### config.mk
export PLATFORM = asap7
export DESIGN_NAME = mux_channel_scanner
export DESIGN_NICKNAME = d
export VERILOG_FILES = /design/src/rtl/mux_channel_scanner_pkg.sv /design/src/rtl/mux_channel_scanner_finder.sv /design/src/rtl/mux_channel_scanner.sv
export SDC_FILE = /design/constraint.sdc
export NUM_CORES = 1
export LEC_CHECK = 0
export BUFFER_PORTS_ARGS = -buffer_cell BUFx2_ASAP7_75t_R
export CAP_MARGIN = 20
export CORE_MARGIN = 1.2
export CORE_UTILIZATION = 50
export CORNER = WC
export DETAILED_ROUTE_END_ITERATION = 8
export PLACE_DENSITY = 0.78
export SYNTH_ARGS = -nofsm -noshare
export SYNTH_HDL_FRONTEND = slang
export SYNTH_SLANG_ARGS = --single-unit
### constraint.sdc
# times in ps, capacitances in fF
create_clock -name clk -period 365 [get_ports clk]
set_clock_uncertainty 15 [all_clocks]
set_input_delay 18.25 -clock clk [delete_from_list [all_inputs] [get_ports clk]]
set_output_delay 18.25 -clock clk [all_outputs]
set_load 1 [all_outputs]
### src/rtl/mux_channel_scanner_pkg.sv
// Shared constants and state encoding for the mux channel scanner.
// Channel count is fixed to match the team's 4:1 mux.
package mux_channel_scanner_pkg;

    localparam int NUM_CH = 4;
    localparam int SEL_W  = 2;

    typedef enum logic {
        ST_IDLE   = 1'b0,
        ST_SETTLE = 1'b1
    } state_t;

endpackage

### src/rtl/mux_channel_scanner_finder.sv
// Combinational channel walker: lowest enabled channel,
// next higher enabled channel and a last-channel flag.
module next_channel_finder
    import mux_channel_scanner_pkg::*;
(
    input  logic [NUM_CH-1:0] mask,
    input  logic [SEL_W-1:0]  cur,
    output logic [SEL_W-1:0]  lowest,
    output logic [SEL_W-1:0]  nxt,
    output logic              is_last
);

    // Descending scans leave the lowest qualifying index
    always_comb begin
        lowest  = '0;
        nxt     = cur;
        is_last = 1'b1;
        for (int i = NUM_CH - 1; i >= 0; i--) begin
            if (mask[i]) begin
                lowest = SEL_W'(i);
            end
        end
        for (int i = NUM_CH - 1; i >= 0; i--) begin
            if (mask[i] && (i > int'(cur))) begin
                nxt     = SEL_W'(i);
                is_last = 1'b0;
            end
        end
    end

endmodule

### src/rtl/mux_channel_scanner.sv
// Sequencer driving the 4:1 mux select and capturing y per channel,
// publishing a 4-bit snapshot with a one-cycle valid pulse.
module mux_channel_scanner
    import mux_channel_scanner_pkg::*;
#(
    parameter int DWELL_W = 4,
    parameter int NUM_CH_P = 4
) (
    input  logic               clk,
    input  logic               rst_n,
    input  logic               start,
    input  logic               abort,
    input  logic               mode,
    input  logic [3:0]         ch_mask,
    input  logic [DWELL_W-1:0] dwell,
    input  logic               y_in,
    output logic [1:0]         s,
    output logic [3:0]         sample,
    output logic               valid,
    output logic               busy
);

    state_t             state, state_n;
    logic [DWELL_W-1:0] cnt, cnt_n;
    logic [DWELL_W-1:0] d_q, d_n;
    logic [3:0]         mask_q, mask_n;
    logic               mode_q, mode_n;
    logic [3:0]         shadow, shadow_n;
    logic [1:0]         s_n;
    logic [3:0]         sample_n;
    logic               valid_n, busy_n;

    logic [1:0]         lo_req, lo_q, nxt_q;
    logic               last_q;
    logic               unused_last;
    logic [1:0]         unused_nxt;
    logic [DWELL_W-1:0] dwell_eff;

    // Lowest channel of the requested mask, used at scan start
    next_channel_finder u_req (
        .mask    (ch_mask),
        .cur     (2'd0),
        .lowest  (lo_req),
        .nxt     (unused_nxt),
        .is_last (unused_last)
    );

    // Walker over the latched mask for the scan in progress
    next_channel_finder u_scan (
        .mask    (mask_q),
        .cur     (s),
        .lowest  (lo_q),
        .nxt     (nxt_q),
        .is_last (last_q)
    );

    assign dwell_eff = (dwell == '0) ? DWELL_W'(1) : dwell;

    // State and datapath registers
    always_ff @(posedge clk or negedge rst_n) begin
        if (!rst_n) begin
            state  <= ST_IDLE;
            s      <= '0;
            cnt    <= '0;
            d_q    <= DWELL_W'(1);
            mask_q <= '0;
            mode_q <= 1'b0;
            shadow <= '0;
            sample <= '0;
            valid  <= 1'b0;
            busy   <= 1'b0;
        end else begin
            state  <= state_n;
            s      <= s_n;
            cnt    <= cnt_n;
            d_q    <= d_n;
            mask_q <= mask_n;
            mode_q <= mode_n;
            shadow <= shadow_n;
            sample <= sample_n;
            valid  <= valid_n;
            busy   <= busy_n;
        end
    end

    // Next-state and next-output logic; abort always wins
    always_comb begin
        state_n  = state;
        s_n      = s;
        cnt_n    = cnt;
        d_n      = d_q;
        mask_n   = mask_q;
        mode_n   = mode_q;
        shadow_n = shadow;
        sample_n = sample;
        valid_n  = 1'b0;
        busy_n   = busy;
        unique case (state)
            ST_IDLE: begin
                busy_n = 1'b0;
                if (start && !abort && (ch_mask != '0)) begin
                    mask_n   = ch_mask;
                    mode_n   = mode;
                    d_n      = dwell_eff;
                    shadow_n = '0;
                    s_n      = lo_req;
                    cnt_n    = dwell_eff - 1'b1;
                    busy_n   = 1'b1;
                    state_n  = ST_SETTLE;
                end
            end
            ST_SETTLE: begin
                if (abort) begin
                    state_n = ST_IDLE;
                    busy_n  = 1'b0;
                end else if (cnt != '0) begin
                    cnt_n = cnt - 1'b1;
                end else begin
                    shadow_n[s] = y_in;
                    if (!last_q) begin
                        s_n   = nxt_q;
                        cnt_n = d_q - 1'b1;
                    end else begin
                        sample_n = shadow_n & mask_q;
                        valid_n  = 1'b1;
                        if (mode_q) begin
                            s_n      = lo_q;
                            cnt_n    = d_q - 1'b1;
                            shadow_n = '0;
                        end else begin
                            state_n = ST_IDLE;
                            busy_n  = 1'b0;
                        end
                    end
                end
            end
            default: begin
                state_n = ST_IDLE;
            end
        endcase
    end

endmodule

### Word level (Yosys, flattened, before mapping)

Cells that the tools add are included.

| storage, ports and cells | value |
|---|---|
| register bits | 26 |
| latch bits | 0 |
| bits in writable memories | 0 |
| ROM bits | 0 |
| output and inout bits | 8 |
| word-level logic and storage cells | 98 |
| memories | 0 |

| operators by class | value |
|---|---|
| add/sub/neg operators | 3 |
| multiply operators | 0 |
| div/mod/pow operators | 0 |
| $lt $le $gt $ge | 5 |
| equality and inequality tests | 9 |
| shifts and indexed selects | 0 |
| multiplexer cells | 51 |
| bitwise gates (word level) | 4 |
| reductions and logical operators | 16 |

Operator list:

| cell | number |
|---|---|
| $mux 4 | 11 |
| $mux 2 | 16 |
| $mux 1 | 17 |
| $pmux 4 s2 | 2 |
| $sub 4x1->4 const B | 3 |
| $ne 3x3->1 const B | 3 |
| $reduce_and 3->1 | 3 |
| $reduce_bool 4->1 | 2 |
| $logic_and 1x1->1 | 6 |
| $ne 2x2->1 const B | 3 |
| $ne 5x1->1 const B | 1 |
| $reduce_and 5->1 | 1 |
| $and 4x4->4 | 1 |
| $bwmux 4 | 1 |
| $gt 2x2->1 const A | 2 |
| $logic_not 4->1 | 1 |
| $ne 4x3->1 const B | 1 |
| $pmux 1 s2 | 2 |
| $pmux 2 s2 | 1 |
| $reduce_and 4->1 | 1 |
| $lt 2x3->1 const B | 1 |
| $ne 3x2->1 const B | 1 |
| $not 1->1 | 3 |
| $demux 1 s2 | 1 |
| 4 further kinds | 4 |

### Logic depth before layout (Yosys ltp)

Gate-level depths: netlist of run 1.

| depth | value |
|---|---|
| word-level depth | 10 |
| gate-level depth with buffers | 7 |
| depth with buffers taken out | 5 |

### By module

Synthesis of run 1 repeated with hierarchy kept, for this count alone.

| unflattened totals | value |
|---|---|
| cell total of the unflattened synthesis | 188 |
| area, all modules | 24.334 µm² |

By module, submodules not included:

| module | times used | cells an instance | area each (µm²) | sequential area each (µm²) |
|---|---|---|---|---|
| mux_channel_scanner | 1 | 158 | 21.564 | 9.856 |
| next_channel_finder | 2 | 15 | 1.385 | 0.000 |

### Worst setup path before layout of run 1

No wires, ideal clock.

| path | value |
|---|---|
| path kind | register to register |
| start point | register cnt[2] |
| end point | register cnt[3] |
| data arrival time | 350.3 ps |
| data required time | 312.8 ps |
| slack | -37.5 ps |
| stages on the path, launching flop included | 6 |
| cells stage by stage | DFFASRHQNx1 -> AND4x2 -> AOI221x1 -> OA211x2 -> XNOR2x2 -> AOI21x1 |

| on the way | value |
|---|---|
| cells in the longest elaborated chain, start to end | 4 |
| elaborated cells on any way between the ends | 7 |

Ends and longest elaborated chain:

| what | line | source |
|---|---|---|
| start: declaration | mux_channel_scanner.sv:24 | `logic [DWELL_W-1:0] cnt, cnt_n;` |
| start signal: assignment | mux_channel_scanner.sv:75 | `cnt <= cnt_n;` |
| $sub 4x1->4 / $reduce_bool 4->1 (equally long branches) | mux_channel_scanner.sv:117, mux_channel_scanner.sv:116 |  |
| $mux 4 | mux_channel_scanner.sv:116 | `end else if (cnt != '0) begin` |
| $mux 4 | mux_channel_scanner.sv:113 | `if (abort) begin` |
| $pmux 4 s2 | mux_channel_scanner.sv:98 | `unique case (state)` |

Parallel ways exist; a longest one is shown, timed or not. The select of a mux whose other input is x is not followed.
A chain may end at the register's enable or synchronous reset.

### Worst setup path after layout of run 1

| path | value |
|---|---|
| start point | register state |
| end point | register cnt[2] |

| on the way | value |
|---|---|
| cells in the longest elaborated chain, start to end | 3 |
| elaborated cells on any way between the ends | 6 |

Ends and longest elaborated chain:

| what | line | source |
|---|---|---|
| start: declaration | mux_channel_scanner.sv:23 | `state_t state, state_n;` |
| start signal: assignment | mux_channel_scanner.sv:73 | `state <= state_n;` |
| $not 1->1 (no line) | n/a |  |
| $ne 2x2->1 (no line) | n/a |  |
| $reduce_and 3->1 (no line) | n/a |  |

Parallel ways exist; a longest one is shown, timed or not.

==> run_results.csv, run 1 <==
group,metric,value,unit
layout,area.sequential,9.86,µm²
cts,number_of_buffers_inserted_during_clock_tree_synthesis,3,
layout,final_cell_area,32.5,µm²
global_route,first_pass_grt_wire_length,798,µm
routing,routed_wirelength,487,µm
routing,route.detailed.wl_per_inst,1.50,µm
critical_path,path_cells,"BUFx3 -> NOR2x2 -> AND3x1 -> AOI221x1 -> BUFx3 -> AND3x1 -> AOI21x1",
placement,numPortBuffers,21,
cts,tritoncts_num_sinks,26,
layout,nets,292,
logic_synthesis,synth_top_cell_by_area,"DFFASRHQNx1_ASAP7_75t_R",
timing,slew_violations,0,
power_and_ir_drop,leakage,326,nW
placement,dp_wirelength,365,µm
timing,fmax,2.53,GHz
routing,detail_route.first_pass.iterations,4,
logic_synthesis,synth.yosys.seq_area_share,0.425,
floorplan,die_x,9.21,µm
routing,vias_per_cell,6.04,
floorplan,initial_standard_cell_utilization_of_the_core,0.531,
routing,route.layer.m2.wl,170,µm
min_path,hold_depth,4,
layout,antenna-diode-count,0,
floorplan,io_pins,22,
cts,cts_root_buffer,"BUFx2_ASAP7_75t_R",
power_and_ir_drop,power_report.internal_total,0.000255,W
cts,clk_transition_reported_paths,72,ps
logic_synthesis,post_synth_instance_area,23.2,µm²
global_route,vias_in_the_first_global_route,1875,
timing,setup_total_negative_slack,-229,ps
routing,drc,0,
global_route,grt_max_degree,18,
timing,finalWorstSetupSlack,-30.5,ps
layout,final_layout_size_suffix_gt1_frac,0.491,
job,max_cap_viol_count,0,
timing,timing.max_slew.rel_slack,0.635,
logic_synthesis,synth_flop_cell,"DFFASRHQNx1_ASAP7_75t_R",
cts,maximum_level_of_the_cts_h_tree,1,
cts,clk-insertion-delay-late,78,ps
routing,num_vias,1964,
critical_path,timing.critical_path.buf_inv,2,
global_route,grt.overflow.total,0,
placement,gp_routability_congestion,0.539,
placement,dpl-instance-area,28.9,µm²
layout,multi_input_comb_area,11.7,µm²
routing,m3WireLength,264,µm
power_and_ir_drop,clock_network_fraction_of_total_power,0.068,
logic_synthesis,async_flop_share,1.00,
critical_path,cp.depth,7,
timing,layout_worst_path_cycle_share,1.08,
logic_synthesis,post_synth_main_area_contributors,"DFFASRHQNx1_ASAP7_75t_R (42%), AO21x1_ASAP7_75t_R (7.9%), OA21x2_ASAP7_75t_R (4.8%), INVx1_ASAP7_75t_R (4.3%), NOR2x1_ASAP7_75t_R (4.1%)",
timing,worst_pin_slew,117,ps
timing,unrepaired_setup_endpoints_after_global_routing,"true",
logic_synthesis,synth_cell_types,30,
critical_path,r2r.worst_path.cells,7,
min_path,hold_path_class,"input pin to register",
timing,worst_hold_slack,4.73,ps
power_and_ir_drop,totalPowerFinal,0.000411,W
critical_path,reg2reg_to,"cnt[2]$_DFFE_PN0P_",
power_and_ir_drop,vdd_drop_max,0.00293,V
floorplan,core-area,43.7,µm²
routing,final_antenna_net_count,0,
layout,final_core_util,0.743,
critical_path,end_kind,"register",
critical_path,timing.rr.start,"state$_DFF_PN0_",
logic_synthesis,synth_cells,170,
floorplan,die_height,9.21,µm
logic_synthesis,ys.warnings.count,1,
power_and_ir_drop,power-per-cell-area,12600,nW/µm²
critical_path,cp_top_family,"flip-flops",
global_route,grt_usage,0.0701,
power_and_ir_drop,combinationalPowerShare,0.637,
layout,n_fill_cell,207,
critical_path,startpoint_type,"register",
critical_path,worst-endpoint-required,400,ps
power_and_ir_drop,power_switching,0.000156,W
timing,timing_hold_violations_final,0,
timing,period_minus_slack,395,ps
layout,flow.area_growth_from_synthesis,40.0,%
critical_path,cpPeakStageDelay,102,ps
power_and_ir_drop,sequentialPowerShare,0.295,
min_path,hold-path-endpoint,"mask_q[2]$_DFFE_PN0P_",
timing,setup_violations,16,
critical_path,slowest_cell_on_crit_path,"DFFASRHQNx1_ASAP7_75t_R",
critical_path,timing.critical_path.fanout_max,5,
critical_path,reg2reg_setup_slack,-30,ps
power_and_ir_drop,switching_share,0.379,
status,outcome,"complete, but fails checks",
min_path,min-delay-start,"ch_mask[2]",
status,violations,"setup timing",
floorplan,rows,24,
routing,wl_m4,31,µm
logic_synthesis,ys_ff_latch,26,
cts,longest_clk_path_bufs,2,
critical_path,worst-endpoint-arrival,431,ps
critical_path,crit_type,"register to register",
logic_synthesis,synth_top_cell_area_share,0.425,
routing,drt_iter0_markers,34,
floorplan,design.die.area,84.9,µm²
cts,tritoncts,"built",
logic_synthesis,avgSynthCellArea,0.137,µm²
flip-flops by register name (all words and copies together), names as in the netlist:
name and cells:
cnt 4, d_q 4, mask_q 4, sample 4
shadow 4, s 2, busy 1, mode_q 1
state 1, valid 1
worst max path at each step:
stage | startpoint | end | slack (ps)
after global routing | state$_DFF_PN0_ | cnt[0]$_DFFE_PN0P_ | -42
after global placement | state$_DFF_PN0_ | cnt[3]$_DFFE_PN0P_ | -32
after floorplan | cnt[2]$_DFFE_PN0P_ | cnt[3]$_DFFE_PN0P_ | -28
after CTS | state$_DFF_PN0_ | cnt[0]$_DFFE_PN0P_ | -36
after detailed placement | state$_DFF_PN0_ | cnt[3]$_DFFE_PN0P_ | -42
final | state$_DFF_PN0_ | cnt[2]$_DFFE_PN0P_ | -30
routing by layer:
metal  part of all wire  global-route usage
M7                    0                   0
M6                    0                   0
M5                0.043              0.0241
M4                0.064              0.0142
M3                 0.54               0.161
M2                 0.35               0.137
synth_stat cells, types with 2 or more instances:
library cell,number
DFFASRHQNx1_ASAP7_75t_R,26
INVx1_ASAP7_75t_R,23
AO21x1_ASAP7_75t_R,21
NOR2x1_ASAP7_75t_R,11
OA21x2_ASAP7_75t_R,11
AND2x2_ASAP7_75t_R,10
AND3x1_ASAP7_75t_R,9
NAND2x1_ASAP7_75t_R,8
BUFx2_ASAP7_75t_R,7
AO32x1_ASAP7_75t_R,5
OA211x2_ASAP7_75t_R,5
AO22x1_ASAP7_75t_R,4
AOI21x1_ASAP7_75t_R,4
AOI221x1_ASAP7_75t_R,3
BUFx3_ASAP7_75t_R,3
OR3x1_ASAP7_75t_R,3
AND4x2_ASAP7_75t_R,2
AO221x1_ASAP7_75t_R,2
XOR2x2_ASAP7_75t_R,2
power groups by stage:
| stage | clock network [W] | registers (W) | logic (W) |
|---|---|---|---|
| floorplan | 0 | 0.000123 | 0.000171 |
| global placement | 0 | 0.000123 | 0.000228 |
| detailed placement | 0 | 0.000124 | 0.000231 |
| CTS | 0.0000283 | 0.000123 | 0.000242 |
| global route | 0.0000305 | 0.000123 | 0.000275 |
| finish | 0.0000280 | 0.000121 | 0.000262 |
cell type report:
class	instances	share of cell area
Clock buffer	3	0.00673
Clock inverter	1	0.00224
Inverter	24	0.0332
Multi-Input combinational cell	109	0.360
Sequential cell	26	0.303
Tap cell	48	0.0431
Tie cell	26	0.0350
Timing Repair Buffer	88	0.217
placed cells by master, fill, tap and decap left out, drive strengths merged:
cell type  netlist  final
AND3             9      9
OR4              1      1
NOR2            12     12
NAND2            9      9
AOI221           3      3
OR2              1      1
XNOR2            1      1
INV             24     25
XOR2             2      2
AO221            2      2
OR3              3      3
TIEHI            1     26
AO222            1      1
BUF             10     91
NAND3            1      1
AOI21            4      4
AND4             2      2
AO22             4      4
DFFASRHQN       26     26
OA211            5      5
AO21            22     22
AO32             5      5
AND2            10     10
OA21            11     11
AO211            1      1
worst min-delay path: stages:
cell and delay [ps]:
BUFx2_ASAP7_75t_R 24, BUFx2_ASAP7_75t_R 31, BUFx2_ASAP7_75t_R 29, AO22x1_ASAP7_75t_R 32
what timing repair did:
action / CTS / global route
hold endpoints to repair: 30 / 4
pin swaps: 5 / 6
setup buffers: 0 / 8
gates resized for setup: 12 / 8
endpoints found under the setup margin: 22 / 21
cloned: 0 / 1
hold buffers: 25 / 4
kinds of logic after synthesis:
group | after synthesis | synth area share
AND/OR/NAND/NOR | 48 | 0.192
AO/OA/AOI/OAI | 58 | 0.281
XOR/XNOR | 3 | 0.0207
other | 1 | 0.00188
buffers and inverters | 34 | 0.0791
flip-flops | 26 | 0.425
stage by stage:
stage | setup WS, ps | instances
2_1_floorplan | -27.9 | 195
3_3_place_gp | -31.5 | 284
3_5_place_dp | -41.8 | 284
4_1_cts | -35.8 | 313
5_1_grt | -41.7 | 325
6_report | -30.5 | 325
Power figures use the tool's default switching activity.
==> run 2: changes to the inputs <==
CORE_UTILIZATION = 52   (was 50)
PLACE_DENSITY = 0.8   (was 0.78)
==> run 2 against run 1 <==
  * The flow still finishes with violations (setup timing)
  * Wire length fell by 2.3%
  * Final area fell by 0.63%
  * Sequential share of layout area rose by 0.19 points
  * Largest power group unchanged
==> run_results.csv, run 2 (synthesized netlist as in run 1, its figures left out) <==
group,metric,value,unit
timing,unrepaired_setup_endpoints_after_global_routing,"true",
timing,timing.max_slew.rel_slack,0.443,
routing,routed_wirelength,476,µm
critical_path,worst-endpoint-arrival,439,ps
critical_path,cpPeakStageDelay,133,ps
routing,route.detailed.wl_per_inst,1.47,µm
layout,antenna-diode-count,0,
timing,slew_violations,0,
routing,drc,0,
global_route,grt.overflow.total,0,
floorplan,core-area,42.7,µm²
floorplan,rows,24,
min_path,hold_path_class,"input pin to register",
routing,detail_route.first_pass.iterations,3,
critical_path,cp_top_family,"flip-flops",
routing,drt_iter0_markers,48,
cts,number_of_buffers_inserted_during_clock_tree_synthesis,3,
critical_path,path_cells,"BUFx6f -> NOR2x2 -> AOI221x1 -> OA211x2 -> XNOR2x2 -> AOI21x1",
critical_path,startpoint_type,"register",
job,max_cap_viol_count,0,
routing,m3WireLength,247,µm
routing,num_vias,1933,
global_route,vias_in_the_first_global_route,1854,
placement,numPortBuffers,21,
floorplan,die_x,9.08,µm
timing,finalWorstSetupSlack,-33.1,ps
cts,clk_transition_reported_paths,65,ps
global_route,grt_usage,0.0752,
cts,tritoncts_num_sinks,26,
layout,nets,291,
placement,gp_routability_congestion,0.521,
timing,fmax,2.51,GHz
cts,cts_root_buffer,"BUFx2_ASAP7_75t_R",
global_route,first_pass_grt_wire_length,784,µm
critical_path,timing.critical_path.buf_inv,1,
routing,vias_per_cell,5.97,
critical_path,end_kind,"register",
cts,clk-insertion-delay-late,75,ps
routing,final_antenna_net_count,0,
power_and_ir_drop,leakage,321,nW
status,outcome,"complete, but fails checks",
power_and_ir_drop,vdd_drop_max,0.00252,V
timing,layout_worst_path_cycle_share,1.09,
placement,dp_wirelength,366,µm
critical_path,worst-endpoint-required,406,ps
routing,route.layer.m2.wl,173,µm
cts,longest_clk_path_bufs,2,
floorplan,design.die.area,82.5,µm²
layout,final_layout_size_suffix_gt1_frac,0.486,
global_route,grt_max_degree,27,
power_and_ir_drop,power-per-cell-area,12700,nW/µm²
layout,layout_commonest_cell,"BUFx2_ASAP7_75t_R",
timing,setup_violations,19,
layout,final_core_util,0.756,
timing,setup_total_negative_slack,-290,ps
floorplan,initial_standard_cell_utilization_of_the_core,0.544,
critical_path,slowest_cell_on_crit_path,"DFFASRHQNx1_ASAP7_75t_R",
placement,placed_instance_count,288,
critical_path,timing.critical_path.fanout_max,8,
floorplan,io_pins,22,
timing,period_minus_slack,398,ps
cts,tritoncts,"built",
critical_path,crit_type,"register to register",
routing,wl_m4,38,µm
floorplan,die_height,9.08,µm
timing,timing_hold_violations_final,0,
timing,worst_pin_slew,178,ps
cts,maximum_level_of_the_cts_h_tree,1,
layout,flow.area_growth_from_synthesis,39.1,%
status,violations,"setup timing",
layout,layout.cells.most_common_list,"BUFx2_ASAP7_75t_R (80), DFFASRHQNx1_ASAP7_75t_R (26), TIEHIx1_ASAP7_75t_R (26), INVx1_ASAP7_75t_R (22), AO21x1_ASAP7_75t_R (20)",
layout,layout.cells.non_filler,324,
==> run 2: cell types whose count changed in the layout (fill, tap and decap cells not counted), sizes merged <==
cell | before | now
INV | 25 | 24
==> run 2: worst paths after layout <==
check,startpoint,to,slack [ps],cells past startpoint
worst max-delay path,state$_DFF_PN0_,cnt[3]$_DFFE_PN0P_,-33,6
worst min-delay path,dwell[2],d_q[2]$_DFFE_PN0P_,5,4
worst max register to register,state$_DFF_PN0_,cnt[3]$_DFFE_PN0P_,-33,6
worst min register to register,d_q[0]$_DFFE_PN1P_,d_q[0]$_DFFE_PN1P_,72,1
max in group asynchronous,rst_n,d_q[0]$_DFFE_PN1P_,232,4
min in group asynchronous,rst_n,cnt[2]$_DFFE_PN0P_,14,4
==> run 2: layer usage <==
| layer | up-vias | global-route usage | share of wire |
|---|---|---|---|
| M7 | - | 0 | 0 |
| M6 | 0 | 0 | 0 |
| M5 | 0 | 0.0263 | 0.034 |
| M4 | 15 | 0.0190 | 0.080 |
| M3 | 102 | 0.163 | 0.52 |
| M2 | 1046 | 0.155 | 0.36 |
| M1 | 770 | - | - |
==> run 2: power by group <==
part	switching, W	internal [W]
combinational	0.000114	0.000139
sequential	0.0000194	0.000102
clock	0.0000190	0.0000139
==> run 2: final cells by class <==
class / count / area (µm²)
flip-flops and latches: 26 / 9.86
repair buffers: 87 / 6.66
well taps: 48 / 1.40
tie cells: 26 / 1.14
multi-input cells: 109 / 11.7
clock buffers: 4 / 0.394
fillers: 199 / 10.4
inverters: 24 / 1.11
==> run 2: what timing repair did <==
item | CTS | global route
cloned | 0 | 0
pin swaps | 6 | 5
setup endpoints to repair | 20 | 23
setup buffers | 7 | 0
gates resized for setup | 12 | 3
hold buffers | 20 | 5
hold endpoints to repair | 38 | 5
==> run 2: stage by stage <==
step | total power (W) | hold slack [ps] | worst slack [ps] | cell area (µm²)
CTS | 0.000405 | 0.809 | -32.6 | 31.8
global route | 0.000426 | -0.164 | -46.1 | 32.3
global placement | 0.000353 | 40.3 | -27.1 | 29.1
finish | 0.000409 | 4.86 | -33.1 | 32.3
detailed placement | 0.000358 | 41.2 | -33.9 | 29.1
floorplan | 0.000295 | -39.6 | -27.9 | 24.3
==> run 2: worst register-to-register path, stage delays in order (launching register included) <==
cell                     delay [ps]
DFFASRHQNx1_ASAP7_75t_R         133
BUFx6f_ASAP7_75t_R               50
NOR2x2_ASAP7_75t_R               19
AOI221x1_ASAP7_75t_R             35
OA211x2_ASAP7_75t_R              68
XNOR2x2_ASAP7_75t_R              42
AOI21x1_ASAP7_75t_R              18
